`src/rtl/sipo_frame_ctrl.sv`:
```
// Serial-in/parallel-out frame capture with a one-deep holding register and sticky overrun flag.
// Optional even-parity bit per frame when SIPO_FRAME_PARITY_EN is defined.
module sipo_frame_ctrl #(
  parameter int WIDTH = 8
) (
  input  logic             clk,
  input  logic             rst_n,
  input  logic             start,
  input  logic             si,
  output logic [WIDTH-1:0] frame_data,
  output logic             frame_valid,
  input  logic             frame_ready,
  output logic             busy,
  output logic             overrun,
  input  logic             clr_ovr
`ifdef SIPO_FRAME_PARITY_EN
  ,
  output logic             parity_err
`endif
);

  localparam int CW = $clog2(WIDTH + 1);
  localparam logic [CW-1:0] LAST = CW'(WIDTH - 1);

`ifdef SIPO_FRAME_PARITY_EN
  typedef enum logic [1:0] {IDLE = 2'd0, SHIFT = 2'd1, PARITY = 2'd2} state_t;
`else
  typedef enum logic [0:0] {IDLE = 1'b0, SHIFT = 1'b1} state_t;
`endif

  state_t           state;
  state_t           next_state;
  logic [CW-1:0]    cnt;
  logic [WIDTH-1:0] sr;
  logic [WIDTH-1:0] frame_new;
  logic             complete;
  logic             load;
  logic             drop;

  always_ff @(posedge clk or negedge rst_n) begin
    if (!rst_n) state <= IDLE;
    else        state <= next_state;
  end

  always_comb begin
    next_state = state;
    complete   = 1'b0;
    frame_new  = {si, sr[WIDTH-1:1]};
    case (state)
      IDLE: begin
        if (start) next_state = SHIFT;
      end
      SHIFT: begin
        if (cnt == LAST) begin
`ifdef SIPO_FRAME_PARITY_EN
          next_state = PARITY;
`else
          next_state = IDLE;
          complete   = 1'b1;
`endif
        end
      end
`ifdef SIPO_FRAME_PARITY_EN
      PARITY: begin
        // Data bits are already complete in sr; si carries the parity bit.
        next_state = IDLE;
        complete   = 1'b1;
        frame_new  = sr;
      end
`endif
      default: next_state = IDLE;
    endcase
  end

  assign busy = (state != IDLE);
  assign load = complete && (!frame_valid || frame_ready);
  assign drop = complete && frame_valid && !frame_ready;

  always_ff @(posedge clk or negedge rst_n) begin
    if (!rst_n) begin
      cnt <= '0;
      sr  <= '0;
    end else if (state == IDLE) begin
      if (start) cnt <= '0;
    end else if (state == SHIFT) begin
      sr  <= {si, sr[WIDTH-1:1]};
      cnt <= cnt + CW'(1);
    end
  end

  always_ff @(posedge clk or negedge rst_n) begin
    if (!rst_n) begin
      frame_data  <= '0;
      frame_valid <= 1'b0;
`ifdef SIPO_FRAME_PARITY_EN
      parity_err  <= 1'b0;
`endif
    end else if (load) begin
      frame_data  <= frame_new;
      frame_valid <= 1'b1;
`ifdef SIPO_FRAME_PARITY_EN
      parity_err  <= (^sr) ^ si;
`endif
    end else if (frame_valid && frame_ready) begin
      frame_valid <= 1'b0;
    end
  end

  // A drop in the same cycle as clr_ovr must win so no loss goes unreported.
  always_ff @(posedge clk or negedge rst_n) begin
    if (!rst_n)       overrun <= 1'b0;
    else if (drop)    overrun <= 1'b1;
    else if (clr_ovr) overrun <= 1'b0;
  end

endmodule

```
`config.mk`:
```
export PLATFORM = asap7
export DESIGN_NAME = sipo_frame_ctrl
export DESIGN_NICKNAME = d
export VERILOG_FILES = /design/src/rtl/sipo_frame_ctrl.sv
export SDC_FILE = /design/constraint.sdc
export NUM_CORES = 1
export LEC_CHECK = 0
export BUFFER_PORTS_ARGS = -buffer_cell BUFx2_ASAP7_75t_R
export CAP_MARGIN = 25
export CORE_ASPECT_RATIO = 0.6
export CORE_MARGIN = 2.5
export CORE_UTILIZATION = 35
export CORNER = BC
export DETAILED_ROUTE_END_ITERATION = 7
export SLEW_MARGIN = 20
export SYNTH_ARGS = -nofsm -noshare
export SYNTH_HDL_FRONTEND = slang
export SYNTH_SLANG_ARGS = --single-unit
```
`constraint.sdc`:
```
# times in ps, capacitances in fF
create_clock -name clk -period 310 [get_ports clk]
set_clock_uncertainty 15 [all_clocks]
set_input_delay 62 -clock clk [delete_from_list [all_inputs] [get_ports clk]]
set_output_delay 62 -clock clk [all_outputs]
set_load 2 [all_outputs]
```
* Word-level counts from Yosys, hierarchy flattened
Cells that the tools add are included.
** Word-level totals
- Output and inout port bits :: 11
- Register bits after elaboration :: 23
** Cells by class
- Bitwise operators :: 1
- Mux-type cells :: 11
- Add/subtract/negate cells :: 1
- Eq/ne operators :: 1
- Reduce and logical (&&, ||, !) cells :: 10
** Operator list (number)
- $mux W1 :: 8
- $mux W4 :: 2
- $reduce_bool A2 Y1 :: 3
- $add A4 B1 Y4 const B :: 1
- $eq A4 B3 Y1 const B :: 1
- $logic_and A1 B1 Y1 :: 4
- $logic_not A1 Y1 :: 2
- $pmux W1 S2 :: 1
- $logic_or A1 B1 Y1 :: 1
- $not A1 Y1 :: 1

* Depth between registers and ports, before layout
Gate-level depths: netlist (run 1).
- Depth after elaboration :: 6
- Mapped depth :: 5
- Mapped depth without buffers :: 3

* Worst setup path after synthesis (run 1)
No wires, ideal clock.
- Path kind :: in2reg
- From :: in frame_ready
- To :: reg frame_data[0]
- Stages :: 3
- Library setup time :: 14.7 ps
- Arrival :: 134.2 ps
- Data required time :: 280.3 ps
- Path buffers :: 0
- Path slack :: 146.1 ps
- Path through :: OR2x2 AND4x1 OA21x2
** On the way
- Longest elaborated chain between the ends :: 2
** RTL lines
- start, declared :: line 12 : input logic frame_ready,
- $logic_or A1 B1 Y1 :: line 76 : assign load = complete && (!frame_valid || frame_ready);
- $logic_and A1 B1 Y1 :: line 76
- end signal, assigned :: line 99 : frame_data <= frame_new;
- end, declared :: line 10 : output logic [WIDTH-1:0] frame_data,
No other way between the ends.
A chain may end at the register's enable or synchronous reset.

* Final worst setup path (run 1)
- From :: reg state, in the netlist busy
- To :: out busy
** RTL lines
- start, declared :: line 31 : state_t state;
- start signal, assigned :: line 42 : else state <= next_state;
- end, declared :: line 13 : output logic busy,
No word-level cell between the ends.

==> results of run 1 <==
==> per-layer routing <==
metal  part of all wire  routed length, um  vias up
M1                    -                  -      376
M2                 0.46                128      565
M3                 0.41                113       43
M4                0.086                 24       14
M5                0.040                 11        0
M6                    0                  0        0
M7                    0                  0        -
==> registers in the layout (all words and copies together) (netlist names) <==
name         cells
cnt              4
overrun          1
sr               7
frame_valid      1
frame_data       8
busy             1
==> Yosys cell counts <==
cell type | n | share of area
AND4x1_ASAP7_75t_R | 1 | 0.0067
INVx1_ASAP7_75t_R | 20 | 0.057
OA21x2_ASAP7_75t_R | 14 | 0.093
AO21x1_ASAP7_75t_R | 2 | 0.011
OR5x1_ASAP7_75t_R | 8 | 0.061
DFFASRHQNx1_ASAP7_75t_R | 22 | 0.54
NOR2x1_ASAP7_75t_R | 4 | 0.023
OR2x2_ASAP7_75t_R | 1 | 0.0057
OA31x2_ASAP7_75t_R | 1 | 0.014
NOR3x1_ASAP7_75t_R | 1 | 0.010
BUFx2_ASAP7_75t_R | 1 | 0.0048
INVx5_ASAP7_75t_R | 1 | 0.0067
NAND2x1_ASAP7_75t_R | 7 | 0.040
TIEHIx1_ASAP7_75t_R | 1 | 0.0029
AND2x2_ASAP7_75t_R | 2 | 0.011
AO32x1_ASAP7_75t_R | 1 | 0.0076
BUFx4f_ASAP7_75t_R | 1 | 0.0076
AO221x2_ASAP7_75t_R | 1 | 0.010
OAI22x1_ASAP7_75t_R | 1 | 0.0095
OR3x2_ASAP7_75t_R | 2 | 0.013
AND3x1_ASAP7_75t_R | 1 | 0.0057
BUFx6f_ASAP7_75t_R | 4 | 0.038
OAI21x1_ASAP7_75t_R | 2 | 0.015
==> per-stage QoR <==
stage	worst slack, ps	total power [mW]	utilization	hold slack [ps]
floorplan	146	0.453	-	22.0
global placement	128	0.476	0.431	23.9
detailed placement	125	0.479	0.431	23.9
CTS	86.5	0.527	0.438	11.4
global route	78.9	0.543	0.438	9.96
finish	86.3	0.521	0.438	12.3
==> how the worst max path moves through the flow <==
stage	start	to	slack, ps	cells after the start
after floorplan	frame_ready	frame_data[0]$_DFFE_PN0P_	146	3
after global placement	frame_ready	frame_data[2]$_DFFE_PN0P_	128	4
after detailed placement	frame_ready	frame_data[4]$_DFFE_PN0P_	125	4
after CTS	busy$_DFF_PN0_	busy	87	3
after global routing	busy$_DFF_PN0_	busy	79	3
final	busy$_DFF_PN0_	busy	86	3
==> power by group through the flow <==
stage | Sequential (mW) | Combinational (mW) | Clock (mW)
floorplan | 0.217 | 0.236 | 0
global placement | 0.228 | 0.248 | 0
finish | 0.225 | 0.247 | 0.0488
CTS | 0.225 | 0.251 | 0.0509
detailed placement | 0.228 | 0.251 | 0
global route | 0.228 | 0.262 | 0.0525
==> area by class of cell <==
cell class,instances,area (um2),share of cell area
Tap cell,36,1.05,0.0581
Sequential cell,22,8.34,0.462
Clock buffer,3,0.219,0.0121
Tie cell,22,0.962,0.0533
Clock inverter,1,0.0729,0.00404
Multi-Input combinational cell,49,5.19,0.287
Inverter,21,0.977,0.0541
Timing Repair Buffer,17,1.25,0.0694
==> cells by family after synthesis <==
logic type / after synthesis / synth area share
flops: 22 / 0.544
simple gates: 27 / 0.177
buf+inv: 27 / 0.114
other cells: 1 / 0.00285
compound gates: 22 / 0.162
==> cells in the final DEF, fill, tap and decap left out, drive strengths merged <==
master	instances
INV	22
TIEHI	22
NOR3	1
OA31	1
AO21	2
AND3	1
AND2	2
OAI22	1
OR2	1
AO32	1
OR5	8
OA21	14
OR3	2
OAI21	2
NAND2	7
DFFASRHQN	22
AO221	1
BUF	20
AND4	1
NOR2	4
==> metrics.txt, run 1 <==
# TYPE chip_impl_metric gauge
chip_impl_metric{name="ant_nets",unit=""} 0
chip_impl_info{name="rsz0062_at_grt",value="no"} 1
chip_impl_metric{name="reg2reg_setup_slack",unit="ps"} 129
chip_impl_metric{name="die-width",unit="um"} 13.5
chip_impl_metric{name="hold_path_depth",unit=""} 2
chip_impl_info{name="hold_path_class",value="primary input to flip-flop"} 1
chip_impl_metric{name="hold_viol",unit=""} 0
chip_impl_info{name="criticalPathCategory",value="flip-flop to output pin"} 1
chip_impl_metric{name="power_leakage",unit="nW"} 7.57
chip_impl_metric{name="cell_internal_pwr",unit="mW"} 0.322
chip_impl_metric{name="post-route-period-util",unit=""} 0.722
chip_impl_metric{name="floorplan.rows",unit=""} 18
chip_impl_metric{name="clk-insertion-delay-late",unit="ps"} 35
chip_impl_metric{name="syn-cell-area",unit="um2"} 15.3
chip_impl_info{name="cpLargestDelayFamily",value="buffers and inverters"} 1
chip_impl_metric{name="port_buffer_cells",unit=""} 16
chip_impl_metric{name="num_vias",unit=""} 998
chip_impl_metric{name="grt_overflow",unit=""} 0
chip_impl_metric{name="setup-tns-final",unit="ps"} 0
chip_impl_metric{name="pwr-share-clk",unit=""} 0.094
chip_impl_metric{name="gr-usage-all-layers",unit=""} 0.0252
chip_impl_metric{name="placement.cell_area",unit="um2"} 17.8
chip_impl_metric{name="route.detailed.wl_per_inst",unit="um"} 1.63
chip_impl_info{name="run_status",value="finished, final reports clean"} 1
chip_impl_metric{name="io_pins",unit=""} 17
chip_impl_metric{name="n_antenna_cell",unit=""} 0
chip_impl_metric{name="timing.fmax",unit="GHz"} 4.47
chip_impl_metric{name="netSwitchingFraction",unit=""} 0.381
chip_impl_metric{name="detail_route.drc_violations",unit=""} 0
chip_impl_info{name="clock_tree.root_cell",value="BUFx2_ASAP7_75t_R"} 1
chip_impl_metric{name="htree_levels",unit=""} 1
chip_impl_metric{name="pwr_density_cell",unit="nW/um2"} 28800
chip_impl_metric{name="cts-resized-gates",unit=""} 0
chip_impl_info{name="r2r_end",value="frame_data[2]$_DFFE_PN0P_"} 1
chip_impl_metric{name="totalWireLength",unit="um"} 278
chip_impl_metric{name="gr-usage-m2",unit=""} 0.0593
chip_impl_info{name="grt.busiest_layer",value="M2"} 1
chip_impl_metric{name="cts_max_path_buffers",unit=""} 2
chip_impl_metric{name="post_cts_repair_timing_setup_buffer_count",unit=""} 0
chip_impl_info{name="cts_tree",value="done"} 1
chip_impl_info{name="crit_chain",value="BUFx3 > INVx5 > BUFx2"} 1
chip_impl_metric{name="area_delta_synth_final",unit="%"} 17.9
chip_impl_metric{name="placedCellCount",unit=""} 167
chip_impl_metric{name="data_arrival_critical_path",unit="ps"} 147
chip_impl_metric{name="worst_pin_slew",unit="ps"} 72.1
chip_impl_metric{name="final.fill_count",unit=""} 210
chip_impl_metric{name="pin_count_of_the_biggest_net_entering_global_routing",unit=""} 26
chip_impl_metric{name="finalSetupViolCount",unit=""} 0
chip_impl_metric{name="synth.lib_cells_used.distinct",unit=""} 23
chip_impl_metric{name="syn-instance-count",unit=""} 99
chip_impl_metric{name="ir_drop",unit="mV"} 5.26
chip_impl_metric{name="max_cap_violations",unit=""} 0
chip_impl_metric{name="detail_route.vias_per_cell",unit=""} 5.84
chip_impl_metric{name="start_util",unit=""} 0.372
chip_impl_metric{name="slew_headroom",unit=""} 0.775
chip_impl_metric{name="cts.reportedPaths.clkPinSlew",unit="ps"} 28
chip_impl_info{name="beginning_of_the_worst_register_to_register_path",value="busy$_DFF_PN0_"} 1
chip_impl_metric{name="cts_inserted_buffers",unit=""} 3
chip_impl_metric{name="cts.hold.buffers_added",unit=""} 0
chip_impl_metric{name="dp.final_hpwl",unit="um"} 216
chip_impl_metric{name="crit_path_buffers_inverters",unit=""} 3
chip_impl_metric{name="ys.warnings.count",unit=""} 1
chip_impl_metric{name="grt_pass1_wl",unit="um"} 440
chip_impl_metric{name="grt_use_m4",unit=""} 0.0155
chip_impl_metric{name="num-nets-final",unit=""} 142
chip_impl_info{name="slowest_stage",value="DFFASRHQNx1_ASAP7_75t_R"} 1
chip_impl_metric{name="drt_pre_antenna_iters",unit=""} 2
chip_impl_metric{name="global_route.usage.m3",unit=""} 0.0424
chip_impl_metric{name="share_seq_of_total_power",unit=""} 0.431
chip_impl_metric{name="design.die.area",unit="um2"} 137
chip_impl_metric{name="final_layout_size_suffix_gt1_frac",unit=""} 0.319
chip_impl_metric{name="drt_first_iter_violations",unit=""} 31
chip_impl_metric{name="worst_r2r_path_cells",unit=""} 4
chip_impl_metric{name="core_area",unit="um2"} 41.2
chip_impl_metric{name="place.gp.congestion",unit=""} 0.521
chip_impl_metric{name="first_global_vias",unit=""} 896
chip_impl_metric{name="cts_sinks",unit=""} 22
chip_impl_metric{name="final_design_area_no_fill",unit="um2"} 18.1
chip_impl_metric{name="chipHeight",unit="um"} 10.1
chip_impl_info{name="min_from",value="clr_ovr"} 1
chip_impl_info{name="crit_path_start_kind",value="flip-flop"} 1
chip_impl_metric{name="postSynthAreaPerCell",unit="um2"} 0.155
chip_impl_info{name="hold_path_end",value="overrun$_DFFE_PN0P_"} 1
chip_impl_metric{name="worst_ep_required_time",unit="ps"} 233
chip_impl_metric{name="power.share.combinational",unit=""} 0.475
chip_impl_metric{name="layout_min_cycle_time",unit="ps"} 224
chip_impl_metric{name="timing.critical_path.slowest_cell_delay",unit="ps"} 43
chip_impl_metric{name="synth-seq-area-share",unit=""} 0.544
chip_impl_metric{name="path_max_fanout",unit=""} 25
chip_impl_metric{name="synth-seq-cells",unit=""} 22
chip_impl_metric{name="final_number_of_max_transition_violations",unit=""} 0
chip_impl_info{name="timing.critical_path.to_type",value="output pin"} 1
chip_impl_metric{name="power.net_switching",unit="mW"} 0.198
chip_impl_metric{name="fin_cells",unit=""} 171
Power figures use the tool's default switching activity.
==> inputs of run 2 (changes only) <==
Clock period 310 ps to 210 ps, I/O delays scaled along.
==> run 2 against run 1 <==
Effect of this change:
- global-route usage shrank 0.056 points
- clock-buffer cell count is the same
- combinational power up 46%
- non-clock buffer count rose by 2
- cell count increased by 0.58%
- final area rose by 0.40%
- flip-flop and latch count stayed put
- first-iteration DRC count shrank 26%
- clock power rose by 31%
- critical path depth decreased by 1
- die area did not move
- critical endpoint unchanged
==> metrics.txt, run 2 (synthesized netlist as in run 1, its figures left out) <==
# TYPE chip_impl_metric gauge
chip_impl_info{name="run_status",value="finished, final reports clean"} 1
chip_impl_metric{name="power.net_switching",unit="mW"} 0.287
chip_impl_metric{name="detail_route.drc_violations",unit=""} 0
chip_impl_metric{name="final_number_of_max_transition_violations",unit=""} 0
chip_impl_info{name="timing.critical_path.to_type",value="output pin"} 1
chip_impl_metric{name="layout_min_cycle_time",unit="ps"} 177
chip_impl_info{name="crit_chain",value="INVx5 > BUFx2"} 1
chip_impl_metric{name="grt_overflow",unit=""} 0
chip_impl_metric{name="finalSetupViolCount",unit=""} 0
chip_impl_metric{name="max_cap_violations",unit=""} 0
chip_impl_metric{name="final_layout_size_suffix_gt1_frac",unit=""} 0.324
chip_impl_metric{name="detail_route.vias_per_cell",unit=""} 5.63
chip_impl_metric{name="drt_first_iter_violations",unit=""} 23
chip_impl_metric{name="worst_r2r_path_cells",unit=""} 3
chip_impl_metric{name="num_vias",unit=""} 968
chip_impl_metric{name="pin_count_of_the_biggest_net_entering_global_routing",unit=""} 25
chip_impl_metric{name="cts_inserted_buffers",unit=""} 3
chip_impl_metric{name="first_global_vias",unit=""} 850
chip_impl_info{name="largest-register",value="frame_data"} 1
chip_impl_metric{name="pwr_density_cell",unit="nW/um2"} 41900
chip_impl_metric{name="ir_drop",unit="mV"} 7.04
chip_impl_metric{name="ant_nets",unit=""} 0
chip_impl_metric{name="worst_pin_slew",unit="ps"} 72.0
chip_impl_metric{name="start_util",unit=""} 0.372
chip_impl_metric{name="grt_pass1_wl",unit="um"} 430
chip_impl_metric{name="num-nets-final",unit=""} 144
chip_impl_metric{name="drt_pre_antenna_iters",unit=""} 4
chip_impl_metric{name="layout.core_utilization",unit=""} 0.440
chip_impl_metric{name="floorplan.rows",unit=""} 18
chip_impl_info{name="slowest_stage",value="DFFASRHQNx1_ASAP7_75t_R"} 1
chip_impl_metric{name="clk-insertion-delay-late",unit="ps"} 34
chip_impl_info{name="hold_path_class",value="primary input to flip-flop"} 1
chip_impl_metric{name="hold_viol",unit=""} 0
chip_impl_metric{name="power.share.combinational",unit=""} 0.475
chip_impl_info{name="rsz0062_at_grt",value="no"} 1
chip_impl_metric{name="area_delta_synth_final",unit="%"} 18.4
chip_impl_metric{name="chipHeight",unit="um"} 10.1
chip_impl_metric{name="setup-tns-final",unit="ps"} 0
chip_impl_metric{name="cts_max_path_buffers",unit=""} 2
chip_impl_metric{name="place.gp.congestion",unit=""} 0.502
chip_impl_metric{name="port_buffer_cells",unit=""} 16
chip_impl_metric{name="dp.final_hpwl",unit="um"} 208
chip_impl_metric{name="timing.critical_path.slowest_cell_delay",unit="ps"} 56
chip_impl_info{name="clock_tree.root_cell",value="BUFx2_ASAP7_75t_R"} 1
chip_impl_info{name="reg_top3",value="frame_data: 8 flops, sr: 7 flops, cnt: 4 flops"} 1
chip_impl_metric{name="path_max_fanout",unit=""} 7
chip_impl_info{name="criticalPathCategory",value="flip-flop to output pin"} 1
chip_impl_info{name="crit_path_start_kind",value="flip-flop"} 1
chip_impl_metric{name="power_leakage",unit="nW"} 7.60
chip_impl_metric{name="cts.reportedPaths.clkPinSlew",unit="ps"} 25
chip_impl_metric{name="io_pins",unit=""} 17
chip_impl_metric{name="data_arrival_critical_path",unit="ps"} 120
chip_impl_info{name="layout_common_cells",value="DFFASRHQNx1_ASAP7_75t_R (22), TIEHIx1_ASAP7_75t_R (22), BUFx2_ASAP7_75t_R (21), INVx1_ASAP7_75t_R (20), OA21x2_ASAP7_75t_R (14)"} 1
chip_impl_metric{name="slew_headroom",unit=""} 0.775
chip_impl_metric{name="core_area",unit="um2"} 41.2
chip_impl_metric{name="cts_sinks",unit=""} 22
chip_impl_metric{name="m4_wirelength_from_detailed_routing",unit="um"} 27
chip_impl_metric{name="route.detailed.wl_per_inst",unit="um"} 1.56
chip_impl_metric{name="crit_path_buffers_inverters",unit=""} 2
chip_impl_metric{name="path_depth",unit=""} 2
chip_impl_metric{name="htree_levels",unit=""} 1
chip_impl_metric{name="design.die.area",unit="um2"} 137
chip_impl_metric{name="dr_wl_m3",unit="um"} 111
chip_impl_metric{name="pwr-share-clk",unit=""} 0.084
chip_impl_metric{name="post-route-period-util",unit=""} 0.844
chip_impl_metric{name="hold_path_depth",unit=""} 2
chip_impl_metric{name="gr-usage-all-layers",unit=""} 0.0247
chip_impl_info{name="highest_layer",value="M5"} 1
chip_impl_metric{name="wl_m2",unit="um"} 117
chip_impl_metric{name="netSwitchingFraction",unit=""} 0.378
chip_impl_metric{name="die-width",unit="um"} 13.5
chip_impl_metric{name="share_seq_of_total_power",unit=""} 0.441
chip_impl_metric{name="timing.fmax",unit="GHz"} 5.64
chip_impl_metric{name="largest_reg_flops",unit=""} 8
chip_impl_info{name="cpLargestDelayFamily",value="flip-flops"} 1
chip_impl_metric{name="cell_internal_pwr",unit="mW"} 0.473
chip_impl_metric{name="worst_ep_required_time",unit="ps"} 153
chip_impl_metric{name="n_antenna_cell",unit=""} 0
chip_impl_metric{name="totalWireLength",unit="um"} 269
chip_impl_info{name="cts_tree",value="done"} 1
## run 2: layout make-up
| cell class | instances | area [um2] |
|---|---|---|
| Fill cell | 230 | 23.1 |
| Sequential cell | 22 | 8.34 |
| Multi-Input combinational cell | 49 | 5.19 |
| Timing Repair Buffer | 19 | 1.40 |
| Tap cell | 36 | 1.05 |
| Inverter | 21 | 0.977 |
| Tie cell | 22 | 0.962 |
| Clock buffer | 3 | 0.219 |
## run 2: path summary, 6_finish.rpt
path	startpoint	to	slack (ps)
worst max-delay path	busy$_DFF_PN0_	busy	33
worst min-delay path	si	sr[7]$_DFFE_PN0P_	4
worst max register to register	cnt[0]$_DFFE_PN0P_	overrun$_DFFE_PN0P_	36
worst min register to register	overrun$_DFFE_PN0P_	overrun$_DFFE_PN0P_	25
max in group asynchronous	rst_n	sr[6]$_DFFE_PN0P_	153
min in group asynchronous	rst_n	frame_valid$_DFFE_PN0P_	8
## run 2: what timing repair did
item,4_1_cts,5_1_grt
gates resized for setup,0,0
hold endpoints to repair,9,0
setup buffers,0,0
hold buffers,2,0
## run 2: metrics by stage
stage	cells	hold slack [ps]	cell area [um2]	setup slack (ps)	power, mW
after floorplan	120	10.1	16.2	46.5	0.668
after global placement	167	23.6	17.8	41.7	0.702
after detailed placement	167	24.6	17.8	40.0	0.705
after CTS	172	3.74	18.1	31.3	0.767
after global routing	172	3.02	18.1	28.0	0.791
final	172	4.20	18.1	32.8	0.760
## run 2: power groups by stage
stage,registers [mW],clock network (mW),logic [mW]
global route,0.340,0.0696,0.382
detailed placement,0.342,0,0.363
global placement,0.340,0,0.362
floorplan,0.320,0,0.348
CTS,0.336,0.0657,0.366
finish,0.335,0.0641,0.361
## run 2: routing by layer
metal	track usage	up-vias
M1	-	379
M2	0.0606	524
M3	0.0388	55
M4	0.0140	10
M5	0.00824	0
M6	0	0
M7	0	-
==> inputs of run 3 (changes only) <==
Clock period 210 ps to 180 ps, I/O delays scaled along.
==> run 3 against run 2 <==
Effect of this change:
- sequential power is 14% higher
- first-iteration DRC count is 30% lower
- total power is 19% higher
- critical path depth stayed put
- sequential share of layout area is 0.80 points lower
- cell count is 2.3% higher
- core utilization is 0.78 points higher
- clock-buffer cell count stayed put
- global-route usage hardly changed
- combinational power is 23% higher
- register-to-register slack worse by 22 ps
==> metrics.txt, run 3 (synthesized netlist as in run 1, its figures left out) <==
# TYPE chip_impl_metric gauge
chip_impl_info{name="run_status",value="finished, final reports clean"} 1
chip_impl_info{name="crit_path_start_kind",value="flip-flop"} 1
chip_impl_info{name="clock_tree.root_cell",value="BUFx2_ASAP7_75t_R"} 1
chip_impl_metric{name="slew_headroom",unit=""} 0.767
chip_impl_info{name="hold_path_class",value="primary input to asynchronous set/reset pin"} 1
chip_impl_metric{name="final_design_area_no_fill",unit="um2"} 18.5
chip_impl_metric{name="final_number_of_max_transition_violations",unit=""} 0
chip_impl_metric{name="pin_count_of_the_biggest_net_entering_global_routing",unit=""} 25
chip_impl_metric{name="reg2reg_setup_slack",unit="ps"} 14
chip_impl_metric{name="io_pins",unit=""} 17
chip_impl_metric{name="data_arrival_critical_path",unit="ps"} 120
chip_impl_metric{name="core_area",unit="um2"} 41.2
chip_impl_metric{name="post-route-period-util",unit=""} 0.950
chip_impl_info{name="crit_chain",value="INVx5 > BUFx2"} 1
chip_impl_metric{name="timing.critical_path.slowest_cell_delay",unit="ps"} 56
chip_impl_metric{name="floorplan.rows",unit=""} 18
chip_impl_metric{name="setup_ws",unit="ps"} 9.01
chip_impl_metric{name="finalSetupViolCount",unit=""} 0
chip_impl_metric{name="placement.cell_area",unit="um2"} 17.9
chip_impl_metric{name="detail_route.drc_violations",unit=""} 0
chip_impl_info{name="reg_top3",value="frame_data: 8 flops, sr: 7 flops, cnt: 4 flops"} 1
chip_impl_metric{name="num_vias",unit=""} 989
chip_impl_metric{name="num-nets-final",unit=""} 148
chip_impl_info{name="layout_common_cells",value="BUFx2_ASAP7_75t_R (23), DFFASRHQNx1_ASAP7_75t_R (22), TIEHIx1_ASAP7_75t_R (22), INVx1_ASAP7_75t_R (20), OA21x2_ASAP7_75t_R (14)"} 1
chip_impl_metric{name="drt_first_iter_violations",unit=""} 16
chip_impl_info{name="critPathCapture",value="busy"} 1
chip_impl_info{name="r2r_end",value="frame_data[4]$_DFFE_PN0P_"} 1
chip_impl_metric{name="dp.final_hpwl",unit="um"} 218
chip_impl_metric{name="cts.reportedPaths.clkPinSlew",unit="ps"} 26
chip_impl_metric{name="htree_levels",unit=""} 1
chip_impl_metric{name="ir_drop",unit="mV"} 9.81
chip_impl_metric{name="timing.fmax",unit="GHz"} 5.85
chip_impl_info{name="timing.critical_path.to_type",value="output pin"} 1
chip_impl_metric{name="cts_max_path_buffers",unit=""} 2
chip_impl_metric{name="route.detailed.wl_per_inst",unit="um"} 1.56
chip_impl_metric{name="layout_min_cycle_time",unit="ps"} 171
chip_impl_metric{name="start_util",unit=""} 0.372
chip_impl_metric{name="setup-tns-final",unit="ps"} 0
chip_impl_metric{name="path_max_fanout",unit=""} 7
chip_impl_metric{name="area_delta_synth_final",unit="%"} 20.5
chip_impl_info{name="rsz0062_at_grt",value="no"} 1
chip_impl_info{name="slowest_stage",value="DFFASRHQNx1_ASAP7_75t_R"} 1
chip_impl_metric{name="worst_pin_slew",unit="ps"} 74.6
chip_impl_metric{name="cts_inserted_buffers",unit=""} 3
chip_impl_metric{name="largest_reg_flops",unit=""} 8
chip_impl_metric{name="first_global_vias",unit=""} 909
chip_impl_info{name="cts_tree",value="done"} 1
chip_impl_metric{name="grt_pass1_wl",unit="um"} 430
chip_impl_metric{name="place.gp.congestion",unit=""} 0.501
chip_impl_metric{name="chipHeight",unit="um"} 10.1
chip_impl_metric{name="cts-resized-gates",unit=""} 0
chip_impl_metric{name="cts_sinks",unit=""} 22
chip_impl_metric{name="worst_ep_required_time",unit="ps"} 129
chip_impl_metric{name="grt_overflow",unit=""} 0
chip_impl_metric{name="max_cap_violations",unit=""} 0
chip_impl_metric{name="final.fill_count",unit=""} 215
chip_impl_metric{name="final_layout_size_suffix_gt1_frac",unit=""} 0.343
chip_impl_metric{name="design.die.area",unit="um2"} 137
chip_impl_metric{name="worst_r2r_path_cells",unit=""} 3
chip_impl_metric{name="gr-usage-all-layers",unit=""} 0.0250
chip_impl_info{name="largest-register",value="frame_data"} 1
chip_impl_info{name="timing.critical_path.from",value="busy$_DFF_PN0_"} 1
chip_impl_metric{name="ant_nets",unit=""} 0
chip_impl_metric{name="pwr_density_cell",unit="nW/um2"} 48900
chip_impl_metric{name="totalWireLength",unit="um"} 275
chip_impl_metric{name="die-width",unit="um"} 13.5
chip_impl_metric{name="detail_route.vias_per_cell",unit=""} 5.62
chip_impl_metric{name="drt_pre_antenna_iters",unit=""} 3
chip_impl_metric{name="port_buffer_cells",unit=""} 16
chip_impl_metric{name="clk-insertion-delay-late",unit="ps"} 34
chip_impl_info{name="layout_commonest_cell",value="BUFx2_ASAP7_75t_R"} 1
chip_impl_metric{name="n_antenna_cell",unit=""} 0
chip_impl_metric{name="detailedPlace.worstSlack",unit="ps"} 17.7
chip_impl_metric{name="power_leakage",unit="nW"} 7.82
chip_impl_info{name="beginning_of_the_worst_register_to_register_path",value="frame_valid$_DFFE_PN0P_"} 1
chip_impl_metric{name="hold_viol",unit=""} 0
chip_impl_info{name="criticalPathCategory",value="flip-flop to output pin"} 1
[run 3: where the power goes]
group          internal, mW  switching, mW  leakage (nW)
sequential            0.320         0.0621          2.63
combinational         0.220          0.225          5.06
clock                0.0229         0.0530         0.130
total                 0.563          0.340          7.82
[run 3: final cells by class]
class | instances | area, um2 | area share
Tap cell | 36 | 1.05 | 0.0569
Timing Repair Buffer | 23 | 1.72 | 0.0932
Clock buffer | 3 | 0.219 | 0.0118
Inverter | 21 | 0.977 | 0.0529
Multi-Input combinational cell | 49 | 5.19 | 0.281
Tie cell | 22 | 0.962 | 0.0521
Sequential cell | 22 | 8.34 | 0.452
[run 3: timing repair]
action | in CTS | in global routing
setup buffers | 0 | 0
endpoints found under the hold margin | 24 | 0
hold buffers | 4 | 0
[run 3: how the worst min path moves through the flow]
stage,endpoint,slack [ps],cells past startpoint
after floorplan,busy$_DFF_PN0_,4,0
after global placement,overrun$_DFFE_PN0P_,24,1
after detailed placement,overrun$_DFFE_PN0P_,24,1
after CTS,busy$_DFF_PN0_,2,3
after global routing,frame_data[0]$_DFFE_PN0P_,2,2
final,frame_data[0]$_DFFE_PN0P_,0.9,2
[run 3: layer usage]
layer / vias to the layer above / wire length (um) / global-route usage
M1: 387 / - / -
M2: 546 / 119 / 0.0573
M3: 46 / 118 / 0.0440
M4: 10 / 26 / 0.0149
M5: 0 / 11 / 0.00641
M6: 0 / 0 / 0
M7: - / 0 / 0
[run 3: stage by stage]
stage               total power [mW]  cells   util  hold WS (ps)
floorplan                      0.780    120      -          4.10
global placement               0.831    169  0.436          23.8
detailed placement             0.837    169  0.436          24.2
CTS                            0.912    176  0.448          2.49
global route                   0.939    176  0.448          1.95
finish                         0.903    176  0.448         0.882
[run 3: critical path, delay by kind of cell (launching register included)]
family                 cells  cell delay (ps)
buffers and inverters      2               29
DFF                        1               56
